[src/rtl/pipeline_pkg.sv]
// Shared pipeline definitions: fetch FSM encoding, reset vector and datapath width.
package pipeline_pkg;

    localparam int unsigned FETCH_ADDR_W   = 32;
    localparam logic [31:0] FETCH_RESET_PC = 32'h0040_0000;
    localparam logic [31:0] NOP_INSTR      = 32'h0000_0000;

    typedef enum logic [1:0] {
        FETCH_IDLE = 2'd0,
        FETCH_WAIT = 2'd1,
        FETCH_DROP = 2'd2
    } fetch_state_t;

endpackage

[src/rtl/if_fetch_unit.sv]
// MIPS IF stage: owns the PC, fetches over a req/ack instruction-memory handshake
// and holds one instruction (plus its PC+4) until IF/ID takes it.
module if_fetch_unit
    import pipeline_pkg::*;
#(
    parameter int unsigned        ADDR_W   = FETCH_ADDR_W,
    parameter logic [ADDR_W-1:0]  RESET_PC = ADDR_W'(FETCH_RESET_PC)
) (
    input  logic              CLOCK,
    input  logic              RESET,
    input  logic              STALL,
    input  logic              REDIRECT_IN,
    input  logic [ADDR_W-1:0] REDIRECT_ADDR_IN,
    output logic              IM_REQ,
    output logic [ADDR_W-1:0] IM_ADDR,
    input  logic              IM_ACK,
    input  logic [ADDR_W-1:0] IM_DATA,
    output logic [ADDR_W-1:0] Instruction_OUT,
    output logic [ADDR_W-1:0] InstructionAddressPlus4_OUT,
    output logic              FETCH_VALID_OUT
);

    fetch_state_t      state_q, state_d;
    logic [ADDR_W-1:0] pc_q;
    logic [ADDR_W-1:0] req_addr_q;
    logic [ADDR_W-1:0] ibuf_q;
    logic [ADDR_W-1:0] ibuf_pc4_q;
    logic              ibuf_valid_q;

    logic              space;
    logic              consume;
    logic              capture;
    logic [ADDR_W-1:0] pc_plus4;
    logic [ADDR_W-1:0] redirect_target;

    assign space           = !ibuf_valid_q || !STALL;
    assign consume         = ibuf_valid_q && !STALL;
    assign pc_plus4        = pc_q + ADDR_W'(4);
    assign redirect_target = REDIRECT_ADDR_IN & ~ADDR_W'(3);

    always_ff @(posedge CLOCK) begin
        if (RESET) begin
            state_q <= FETCH_IDLE;
        end else begin
            state_q <= state_d;
        end
    end

    always_comb begin
        state_d = state_q;
        unique case (state_q)
            FETCH_IDLE: begin
                if (IM_REQ && !IM_ACK) state_d = FETCH_WAIT;
            end
            FETCH_WAIT: begin
                if (IM_ACK)           state_d = FETCH_IDLE;
                else if (REDIRECT_IN) state_d = FETCH_DROP;
            end
            FETCH_DROP: begin
                if (IM_ACK) state_d = FETCH_IDLE;
            end
            default: state_d = FETCH_IDLE;
        endcase
    end

    // The open request's address is latched so a redirect can move the PC
    // while the memory still sees the original, stable IM_ADDR.
    always_comb begin
        IM_REQ  = 1'b0;
        IM_ADDR = pc_q;
        capture = 1'b0;
        if (!RESET) begin
            unique case (state_q)
                FETCH_IDLE: begin
                    IM_REQ  = space && !REDIRECT_IN;
                    capture = IM_REQ && IM_ACK;
                end
                FETCH_WAIT: begin
                    IM_REQ  = 1'b1;
                    IM_ADDR = req_addr_q;
                    capture = IM_ACK && !REDIRECT_IN;
                end
                FETCH_DROP: begin
                    IM_REQ  = 1'b1;
                    IM_ADDR = req_addr_q;
                end
                default: begin
                    IM_REQ  = 1'b0;
                end
            endcase
        end
    end

    always_ff @(posedge CLOCK) begin
        if (RESET) begin
            req_addr_q <= RESET_PC;
        end else if (state_q == FETCH_IDLE && IM_REQ && !IM_ACK) begin
            req_addr_q <= pc_q;
        end
    end

    always_ff @(posedge CLOCK) begin
        if (RESET) begin
            pc_q         <= RESET_PC;
            ibuf_q       <= '0;
            ibuf_pc4_q   <= '0;
            ibuf_valid_q <= 1'b0;
        end else if (REDIRECT_IN) begin
            pc_q         <= redirect_target;
            ibuf_valid_q <= 1'b0;
        end else if (capture) begin
            pc_q         <= pc_plus4;
            ibuf_q       <= IM_DATA;
            ibuf_pc4_q   <= pc_plus4;
            ibuf_valid_q <= 1'b1;
        end else if (consume) begin
            ibuf_valid_q <= 1'b0;
        end
    end

    assign Instruction_OUT             = ibuf_valid_q ? ibuf_q     : ADDR_W'(NOP_INSTR);
    assign InstructionAddressPlus4_OUT = ibuf_valid_q ? ibuf_pc4_q : '0;
    assign FETCH_VALID_OUT             = ibuf_valid_q;

endmodule

[config.mk]
export PLATFORM = asap7
export DESIGN_NAME = if_fetch_unit
export DESIGN_NICKNAME = d
export VERILOG_FILES = /design/src/rtl/pipeline_pkg.sv /design/src/rtl/if_fetch_unit.sv
export SDC_FILE = /design/constraint.sdc
export NUM_CORES = 1
export LEC_CHECK = 0
export ABC_AREA = 1
export ABC_CLOCK_PERIOD_IN_PS = 280
export BUFFER_PORTS_ARGS = -buffer_cell BUFx2_ASAP7_75t_R
export CORE_AREA = 1 1 15.3 15.5
export CORNER = TC
export DETAILED_ROUTE_END_ITERATION = 12
export DIE_AREA = 0 0 16.3 16.5
export PLACE_DENSITY_LB_ADDON = 0.08
export SETUP_SLACK_MARGIN = 50.0
export SYNTH_ARGS = -nofsm -noshare
export SYNTH_HDL_FRONTEND = slang
export SYNTH_SLANG_ARGS = --single-unit
[constraint.sdc]
# times in ps, capacitances in fF
create_clock -name CLOCK -period 280 [get_ports CLOCK]
set_input_delay 56 -clock CLOCK [delete_from_list [all_inputs] [get_ports CLOCK]]
set_output_delay 56 -clock CLOCK [all_outputs]
set_load 1 [all_outputs]
### Word-level counts from Yosys, hierarchy flattened

Index checks and enable logic that the tools add are counted.

* register bits: 131
* word-level logic and storage cells: 50
* input bits: 69
* output and inout bits: 98

* equal/unequal tests: 5
* add/sub/neg operators: 1
* multiplexer cells: 17
* reductions and logical operators: 19
* bitwise gates (word level): 1

Operator list (count)
* $mux W32: 6
* $add A32 B3 Y32 const B: 1
* $mux W2: 4
* $logic_and A1 B1 Y1: 7
* $pmux W2 S3: 1
* $logic_not A1 Y1: 4
* $mux W1: 4
* $ne A2 B2 Y1 const B: 2
* $pmux W1 S2: 2
* $reduce_bool A2 Y1: 2
* $reduce_or A2 Y1: 2
* $ne A3 B3 Y1 const B: 1
* $reduce_and A3 Y1: 1
* $eq A2 B1 Y1 const B: 1
* $eq A2 B2 Y1 const B: 1
* $logic_not A2 Y1: 1
* $reduce_and A2 Y1: 1
* $logic_or A1 B1 Y1: 1
* $not A1 Y1: 1

### Depth between registers and ports, before layout

Gate-level depths: netlist (run 1).

* depth in word-level cells: 8
* mapped depth: 9
* gate-level depth less buffers: 8

### Worst setup path after synthesis (run 1)

OpenSTA, ideal clock, no wires.

* kind: input -> output
* start point: in RESET
* end point: out IM_ADDR[10]
* arrival: 220.9 ps
* path slack: 3.1 ps
* path buffers: 3
* cell stages on the path: 8
* data required time: 224.0 ps
* cells stage by stage: BUFx4f INVx2 OA21x2 OA21x2 BUFx3 BUFx2 NAND2x1 OA21x2

* cells in the longest elaborated chain, start to end: 1

RTL lines
* start: declaration: line if_fetch_unit.sv:10 `input logic RESET,`
* $mux W32: line if_fetch_unit.sv:72 `if (!RESET) begin`
* end: declaration: line if_fetch_unit.sv:15 `output logic [ADDR_W-1:0] IM_ADDR,`

Every way passes these cells.

### Worst setup path in the final report (run 1)

* start point: reg state_q[0]
* end point: out IM_ADDR[19]

* cells in the longest elaborated chain, start to end: 4
* elaborated cells between the ends (all ways): 5
* those cells by class: eq/ne (2); mux (2); reduce/logical (1)

RTL lines
* start: declaration: line if_fetch_unit.sv:23 `fetch_state_t state_q, state_d;`
* start signal: assignment: line if_fetch_unit.sv:45 `state_q <= state_d;`
* $eq A2 B2 Y1 / $eq A2 B1 Y1 (equally long branches): line if_fetch_unit.sv:73 `unique case (state_q)`
* $reduce_or A2 Y1 (no line) (*)
* $mux W32 (*): line if_fetch_unit.sv:73
* $mux W32 (*): line if_fetch_unit.sv:72

Every way passes the cells marked *; elsewhere a longest branch is shown, timed or not.

==> results.md, run 1 <==
* Status: finished, violations left
* Failing checks: setup timing
* Die height at 16.5 um
* Worst path arrival time at approximately 320 ps
* Most frequent CP cell: OA21x2
* Clk slew on worst S/H paths at 15 ps
* Global-route wire length before repair at roughly 4.0 mm
* Logic pwr share at ~21%
* CP top delay family: compound AO/OA/AOI/OAI gates
* Critical path class: register to output pin
* Row count at 53
* Worst-Skew Late Latency at 84 ps
* Worst Clk Skew at slightly above 5 ps
* Worst setup SP type: register
* CTS Buf Count at 17
* PD cells at 10700 mW/mm2
* Max clock buf depth at 2
* Total GRT Usage at a little under an eighth
* Layout area overhead at 44.0%
* Die area at 269 um2
* Gpl congestion at approximately 0.54
* Biggest area consumer among synthesized cells: DFFHQNx1
* Post-Synthesis Cells at 812
* Placed Instance Area at roughly 120 um2
* First DRT Iteration DRCs at 70
* Hpwl dp at about 1.6 mm
* Clock power frac at between 40% and 50%
* Worst hold slack at approximately 5 ps
* Critical Path End Type: output pin
* Commonest non-fill, non-tap cells in the layout: BUFx3 (125), DFFHQNx1 (123), BUFx2 (108), NAND2x1 (92), NOR2x2 (77)
* Final hold violation count at 0
* H-tree Lvls at 4
* Initial Utilization at 49.8%
* Seq cells post-synth at approximately 130
* Share of cells above drive strength 1 at a little under three fifths
* Worst min path class: input port to register
* Final instance area at 146 um2
* Drt first pass iters at 4
* Final Cycle Share at 133%
* Most common cell after layout, fill and taps aside: BUFx3
* Boundary pin count at 167
* Vias/cell at between 6 and 7
* Via count at 8223
* CTS tree: built
* Peak supply drop at approximately 5.0 mV
* Synth Area per Inst at 0.125 um2
* N_diodes at 0
* Synthesis warning total at 1
* WP data required at around 220 ps
* Static Leak at approximately 160 nW
* Sequential Power Share at around two fifths
* P_int at roughly 1.1 mW
* Mapped cell area at roughly 100 um2
* Wire length on M3 at between 1 and 1.5 mm
* Max Transition Viols Final at 0
* Fin worst setup slack at -92.4 ps
* DRC at 0
* Port Buffers at 160
* CTS sink cnt at 125
* Synth top area share at a little over a third
* Crit path buffers/inverters at 3
* Max Fclk at 2.69 GHz
* Congestion Overflow GR at 0
* Die width at 16.3 um
* Fillers at 1006
* NetSw at approximately 420 uW
* M4 wire length at around 260 um
* Slew HR at ~28%
* Final setup viols at around 160
* CP peak stage delay at 56 ps
* Clock Tree Root: BUFx4
* Nets at around 1100
* Number of global-route vias before repair at 7762
* Min cycle time layout at 372 ps
* Wl on M2 at roughly 1000 um
* Cell variety after synth at 28
* Net Sw Frac at between 20% and 30%
* Largest net degree at the start of global routing at 66
* Slowest CP cell: DFFHQNx1
* Area contributors post-synth: DFFHQNx1 (36%), NAND2x1 (12%), NOR2x1 (10%)
* Seq/Total Area, Yosys at 35.9%
* Max_cap viols at 0
* Drt wl/cell at roughly 2.2 um
* Core area at around 200 um2
* RSZ-0062 raised after global routing: true
* Wire length after detailed routing at ~2.6 mm
* CP Cell Sequence: INVx1 -> OA21x2 -> OA21x2 -> BUFx24 -> NAND2x2 -> OA21x2 -> BUFx2
* Max FO, Critical Path at 21
* Slew @ Worst Pin at 229 ps
* Post-DRT Antenna Nets at 0
## area by class of cell
| class | count | area [um2] | area share, % |
|---|---|---|---|
| clock buffers | 27 | 5.39 | 3.69 |
| clock inverters | 5 | 0.423 | 0.289 |
| inverters | 48 | 2.26 | 1.55 |
| multi-input cells | 581 | 65.7 | 45.0 |
| flip-flops and latches | 125 | 36.5 | 25.0 |
| well taps | 106 | 3.09 | 2.12 |
| tie cells | 4 | 0.175 | 0.120 |
| repair buffers | 301 | 32.6 | 22.3 |
## synth_stat cells, drive strengths merged
cell,n
NAND2,144
DFFHQN,125
NOR2,122
OAI21,72
OA21,68
AOI21,67
BUF,58
INV,48
OA211,33
OR2,29
AND2,11
AO21,9
NAND3,8
OR3,8
AND3,5
XOR2,2
AOI22,1
NOR3,1
TIELO,1
## per-stage QoR
| stage | power, mW | TNS, ps | std cells | util (%) | setup WS, ps |
|---|---|---|---|---|---|
| 2_1_floorplan | 0.808 | 0 | 815 | - | 17.5 |
| 3_3_place_gp | 0.857 | -186 | 1058 | 57.9 | -7.97 |
| 3_5_place_dp | 0.861 | -210 | 1058 | 57.9 | -9.53 |
| 4_1_cts | 1.55 | -4631 | 1170 | 69.9 | -85.2 |
| 5_1_grt | 1.61 | -6800 | 1197 | 71.6 | -105 |
| 6_report | 1.57 | -5140 | 1197 | 71.6 | -92.4 |
## per-layer routing
metal	global-route usage, %	vias up	share of wire, %
M7	0	-	0
M6	0	0	0
M5	3.17	0	3.6
M4	3.80	95	10
M3	23.7	490	49
M2	27.6	4463	38
M1	-	3175	-
## repair_timing
| item | in CTS | in global routing |
|---|---|---|
| setup buffers | 49 | 6 |
| gates resized for setup | 255 | 33 |
| hold endpoints to repair | 1 | 20 |
| hold buffers | 1 | 20 |
| gates cloned | 30 | 1 |
| pin swaps | 51 | 31 |
| endpoints found under the setup margin | 216 | 217 |
## worst register-to-register path, stage by stage, from the launching register on
cell and delay [ps]:
DFFHQNx3 85, INVx4 16, NAND2x2 12, BUFx6f 21, NOR2x2 15, BUFx3 20
OAI21x1 24, BUFx3 38, OA21x2 27, OAI21x1 12
## power groups by stage
stage,sequential (mW),clock (mW),combinational (mW)
2_1_floorplan,0.619,0,0.188
3_3_place_gp,0.621,0,0.236
3_5_place_dp,0.622,0,0.239
4_1_cts,0.611,0.637,0.307
5_1_grt,0.612,0.657,0.337
6_report,0.611,0.633,0.324
## cells by family after synthesis
| group | after synthesis | share of synthesized area, % |
|---|---|---|
| and+or+nand+nor | 328 | 29.5 |
| other | 1 | 0.0431 |
| DFF | 125 | 35.9 |
| AOI/OAI and AO/OA | 250 | 27.5 |
| buffers and inverters | 106 | 6.72 |
| xor gates and xnor gates | 2 | 0.316 |
## flip-flops by register name, summed over array words and instances, names as in the netlist
register / count
req_addr_q: 30
pc_q: 30
FETCH_VALID_OUT: 1
ibuf_q: 32
ibuf_pc4_q: 30
state_q: 2
## final timing paths
path	from	endpoint	slack, ps	depth (start not counted)
worst min-delay path	IM_DATA[12]	ibuf_q[12]	5	2
worst max register to register	FETCH_VALID_OUT	pc_q[13]	-10	9
worst max-delay path	state_q[0]	IM_ADDR[19]	-92	7
worst min register to register	req_addr_q[25]	req_addr_q[25]	55	1
(Power assumes the default switching activity.)
==> inputs of run 2 (changes only) <==
- ABC_AREA: 1 -> not set
- CORE_AREA: 1 1 15.3 15.5 -> 1 1 15 15.2
- DIE_AREA: 0 0 16.3 16.5 -> 0 0 16 16.2
==> run 2 against run 1 <==
Net effect:
- the run still ends with setup timing unresolved
- routed wire length shrank 0.46%
- core utilization grew 0.80 points
- clock skew grew 1.6 ps
- register-to-register slack lost 28 ps
- total power grew 1.5%
- die area shrank 3.6%
- worst setup slack gained 19 ps
- critical path type unchanged
- critical endpoint is now IM_ADDR[6]
==> results.md, run 2 <==
* Flop2flop setup slack at -38 ps
* DRC at 0
* Fin cells at between 1000 and 1500
* Main synth FF type: DFFHQNx1
* Congestion Overflow GR at 0
* N_diodes at 0
* Worst setup SP type: register
* Core area at 196 um2
* Largest net degree at the start of global routing at just over 50
* Drt first pass iters at 4
* Final hold violation count at 0
* CTS Buf Count at 17
* Die height at between 15 and 20 um
* Min cycle time layout at about 350 ps
* Critical Path End Type: output pin
* Drt wl/cell at roughly 2.3 um
* Clk slew on worst S/H paths at ~15 ps
* Gpl congestion at ~0.60
* Worst hold slack at 3.59 ps
* Area contributors post-synth: DFFHQNx1 (38%), NAND2x1 (9.3%), NOR2x1 (8.4%)
* Max Transition Viols Final at 0
* RSZ-0062 raised after global routing: true
* Pre-CTS setup slack at -26.7 ps
* Max Fclk at between 2 and 3 GHz
* Reg area at roughly 36 um2
* Fillers at between 900 and 1000
* Die width at between 15 and 20 um
* CP peak stage delay at approximately 56 ps
* Most flop-heavy register: ibuf_q
* H-tree Lvls at 4
* Mapped cell area at 95.6 um2
* Max FO, Critical Path at 5
* Tot Pwr at approximately 1.6 mW
* CP Cell Sequence: XNOR2x2 -> OR2x6 -> BUFx6f -> NAND2x1 -> OA21x2 -> BUFx2
* CTS tree: built
* Launching point of the worst reg2reg path: FETCH_VALID_OUT
* Share of cells above drive strength 1 at between 60% and 70%
* Port Buffers at 160
* Vias/cell at roughly 7.1
* Worst-Skew Late Latency at roughly 85 ps
* Number of global-route vias before repair at 7617
* Max_cap viols at 0
* Slew HR at between 50% and 60%
* Dpl cells at ~1000
* Nets at between 1000 and 1500
* Slew @ Worst Pin at around 160 ps
* Static Leak at 159 nW
* Synthesis warning total at 1
* Final setup viols at roughly 180
* Status: finished, violations left
* Biggest area consumer among synthesized cells: DFFHQNx1
* Post-Synthesis Cells at between 700 and 800
* Most numerous cell in the Yosys netlist: DFFHQNx1
* Synth top area share at about two fifths
* Total negative slack at -7183 ps
* Seq/Total Area, Yosys at around two fifths
* Critical path class: register to output pin
* PD cells at 11200 mW/mm2
* Synth Area per Inst at between 0.1 and 0.15 um2
* Post-DRT Antenna Nets at 0
* Max clock buf depth at 2
* Commonest cells in the netlist: DFFHQNx1 (125), NAND2x1 (102), NOR2x1 (92), BUFx2 (69), OA211x2 (67)
* Hold path cells at 3
* Row count at 52
* Seq cells post-synth at between 100 and 150
* Hpwl dp at between 1.5 and 2 mm
* Cell variety after synth at 33
* Worst r2r path cells at 9
* Slowest CP cell: DFFHQNx1
* WP data required at around 220 ps
* First DRT Iteration DRCs at around 180
* Hold EP: state_q[0]
* Final instance area at 142 um2
* Max reg flops at 32
* Failing checks: setup timing
* Placed Instance Area at around 120 um2
* Fin worst setup slack at -73.7 ps
* Reg2reg end: ibuf_q[5]
* Worst path arrival time at 298 ps
* Post-synth ARST share at 0%
* Global-route wire length before repair at between 3 and 4 mm
* Peak supply drop at ~4.0 mV
* Boundary pin count at between 150 and 200
* Layout area overhead at 48.3%
* Total GRT Usage at between 10% and 20%
* Worst Clk Skew at between 6 and 7 ps
* Most common cell after layout, fill and taps aside: BUFx3
* Fin util at 72.4%
* Wire length after detailed routing at 2.60 mm
* Clock Tree Root: BUFx4
* Initial Utilization at between 40% and 50%
* HP Start: IM_ACK
* Die area at between 200 and 300 um2
* Via count at 8129
* Multi-input logic area at about 59 um2
* CTS sink cnt at 125
* Worst min path class: input port to register
* Commonest non-fill, non-tap cells in the layout: BUFx3 (143), DFFHQNx1 (124), BUFx2 (119), OA211x2 (67), NOR2x2 (66)
* Final Cycle Share at 126%
-- run 2: cells by family (layout without fill, tap and decap cells) --
logic type                after synthesis  in the layout  share of synthesized area [%]
AOI/OAI and AO/OA                     209            209                           24.7
xor gates and xnor gates               12             12                           2.03
buffers and inverters                 124            415                           8.42
DFF                                   125            125                           38.1
other                                   1              4                         0.0458
and+or+nand+nor                       282            283                           26.7
-- run 2: power breakdown --
| group | switching, mW | internal [mW] |
|---|---|---|
| combinational | 0.156 | 0.194 |
| clock | 0.225 | 0.412 |
| sequential | 0.0315 | 0.573 |
| total | 0.412 | 1.18 |
-- run 2: metal layers --
| layer | routed length, um | global-route usage (%) | vias up | share of wire (%) |
|---|---|---|---|---|
| M5 | 85 | 3.03 | 0 | 3.3 |
| M4 | 249 | 4.15 | 87 | 9.6 |
| M1 | - | - | 3141 | - |
| M2 | 1020 | 27.6 | 4372 | 39 |
| M6 | 0 | 0 | 0 | 0 |
| M7 | 0 | 0 | - | 0 |
| M3 | 1250 | 22.9 | 529 | 48 |
-- run 2: how the worst max path moves through the flow --
stage	to	slack, ps	from
after floorplan	pc_q[31]	-28	pc_q[6]
after global placement	ibuf_pc4_q[21]	-23	pc_q[6]
after detailed placement	ibuf_pc4_q[21]	-27	pc_q[6]
after CTS	IM_ADDR[3]	-73	state_q[1]
after global routing	IM_ADDR[6]	-83	state_q[1]
final	IM_ADDR[6]	-74	state_q[0]
-- run 2: repair_timing --
action                     in CTS  in global routing
pin swaps                      69                 32
resized for setup             235                 47
cloned                         25                  3
setup buffers                  29                  4
setup endpoints to repair     216                216
hold buffers                    9                 20
hold endpoints to repair        9                 20
-- run 2: area by class of cell --
class	instances	area share, %
tie	4	0.123
clock buffer	26	3.85
multi-input combinational	504	41.3
inverter	47	1.52
sequential	125	25.7
clock inverter	5	0.288
tap	104	2.14
timing repair buffer	337	25.0
-- run 2: worst max-delay path, delay by kind of cell (launching register included) --
| kind | cells | cell delay [ps] |
|---|---|---|
| AOI/OAI and AO/OA | 1 | 23 |
| xor gates and xnor gates | 1 | 46 |
| buffers and inverters | 2 | 42 |
| DFF | 1 | 56 |
| and+or+nand+nor | 2 | 44 |
==> inputs of run 3 (changes only) <==
- MAX_ROUTING_LAYER: not set -> M5
==> run 3 against run 2 <==
Net effect:
- largest power group unchanged
- core utilization grew 0.25 points
- the flow still finishes with violations (setup timing)
- global-route usage increased by 3.7 points
- cell count about the same
- fmax shrank 0.14%
- via count fell by 0.39%
==> results.md, run 3 (same netlist as run 2, synthesis figures left out) <==
* Total negative slack at -8415 ps
* HP Start: IM_DATA[1]
* Slew HR at between 50% and 60%
* Fillers at slightly above 900
* Final Cycle Share at 127%
* First DRT Iteration DRCs at about 160
* Core area at between 150 and 200 um2
* Reg2reg end: ibuf_q[27]
* Fin util at ~73%
* Slew @ Worst Pin at between 150 and 200 ps
* Nets at between 1000 and 1500
* Drt wl/cell at between 2 and 2.5 um
* Worst path arrival time at 298 ps
* Worst hold slack at 3.95 ps
* CTS sink cnt at ~130
* Critical Path End Type: output pin
* Initial Utilization at between 40% and 50%
* Vias/cell at 7.02
* Worst min path class: input port to register
* Final setup viols at a little over 200
* Worst Clk Skew at just under 8 ps
* Worst-Skew Late Latency at 86 ps
* Dpl cells at just over 1000
* RSZ-0062 raised after global routing: true
* Most common cell after layout, fill and taps aside: BUFx3
* Failing checks: setup timing
* Port Buffers at 160
* Min cycle time layout at 354 ps
* Boundary pin count at roughly 170
* Worst r2r path cells at 10
* Commonest non-fill, non-tap cells in the layout: BUFx3 (148), DFFHQNx1 (124), BUFx2 (113), OA211x2 (67), NOR2x2 (66)
* Die width at between 15 and 20 um
* Max_cap viols at 0
* Fin worst setup slack at -74.2 ps
* Fin cells at around 1200
* Most flop-heavy register: ibuf_q
* Worst setup SP type: register
* Post-DRT Antenna Nets at 0
* Largest net degree at the start of global routing at 51
* Placed Instance Area at about 120 um2
* Wire length after detailed routing at about 2.6 mm
* Hold path cells at 2
* Max Fclk at around 2.8 GHz
* Via count at 8097
* Row count at 52
* Flop2flop setup slack at -47 ps
* Tot Pwr at between 1.5 and 2 mW
* Hold EP: ibuf_q[1]
* Max reg flops at 32
* Drt first pass iters at 4
* Die area at around 260 um2
* CP top delay family: flip-flops
* Clk slew on worst S/H paths at 16 ps
* Clock Tree Root: BUFx4
* DRC at 0
* Congestion Overflow GR at 0
* Share of cells above drive strength 1 at 61.5%
* Gpl congestion at around 0.66
* WP data required at about 220 ps
* Hpwl dp at 1.70 mm
* Peak supply drop at roughly 4.4 mV
* PD cells at 11100 mW/mm2
* Max Transition Viols Final at 0
* Status: finished, violations left
* WP depth at 5
* Max FO, Critical Path at 7
* Layout area overhead at 48.8%
* Final instance area at around 140 um2
* Slowest CP cell: DFFHQNx1
* Max clock buf depth at 2
* Number of global-route vias before repair at between 7000 and 8000
* Die height at approximately 16 um
* CP Cell Sequence: XNOR2x2 -> OR2x6 -> BUFx4 -> OA21x2 -> BUFx2
* Launching point of the worst reg2reg path: FETCH_VALID_OUT
* Global-route wire length before repair at between 3 and 4 mm
* Crit path buffers/inverters at 2
* Total GRT Usage at around 16%
* CTS Buf Count at 17
* CP peak stage delay at ~57 ps
* Pre-CTS setup slack at -29.3 ps
* CTS tree: built
* Final hold violation count at 0
* Static Leak at 161 nW
* N_diodes at 0
* H-tree Lvls at 4
* Critical path class: register to output pin
run 3: cell types whose count changed in the layout (fill, tap and decap cells not counted), sizes merged:
| cell | previous run | this run |
|---|---|---|
| BUF | 363 | 364 |
run 3: report_power, final:
| part | internal (mW) | switching (mW) |
|---|---|---|
| clock | 0.396 | 0.225 |
| combinational | 0.196 | 0.157 |
| sequential | 0.573 | 0.0312 |
run 3: worst max-delay path by stage:
stage / from / endpoint / slack, ps
3_5_place_dp: pc_q[6] / pc_q[16] / -29
5_1_grt: state_q[1] / IM_ADDR[6] / -83
4_1_cts: state_q[1] / IM_ADDR[4] / -73
3_3_place_gp: pc_q[6] / ibuf_pc4_q[21] / -24
6_report: state_q[0] / IM_ADDR[3] / -74
2_1_floorplan: pc_q[6] / pc_q[31] / -28
run 3: area by class of cell:
class                      instances  area (um2)  share of cell area [%]
multi-input combinational        504        58.6                    41.2
inverter                          47        2.13                    1.50
tap                              104        3.03                    2.13
timing repair buffer             338        36.0                    25.3
tie                                4       0.175                   0.123
clock inverter                     5       0.437                   0.308
sequential                       125        36.5                    25.7
clock buffer                      26        5.28                    3.71
run 3: per-layer routing:
layer  global-route usage (%)  wire [um]
M5                       3.28         86
M7                          -          0
M6                          -          0
M2                       28.2       1050
M3                       23.6       1270
M4                       2.93        200
run 3: timing repair:
| action | CTS | global route |
|---|---|---|
| endpoints found under the setup margin | 216 | 216 |
| hold buffers | 8 | 16 |
| setup buffers | 34 | 5 |
| gates cloned | 24 | 2 |
| gates resized for setup | 257 | 26 |
| endpoints found under the hold margin | 8 | 16 |
| pin swaps | 76 | 16 |
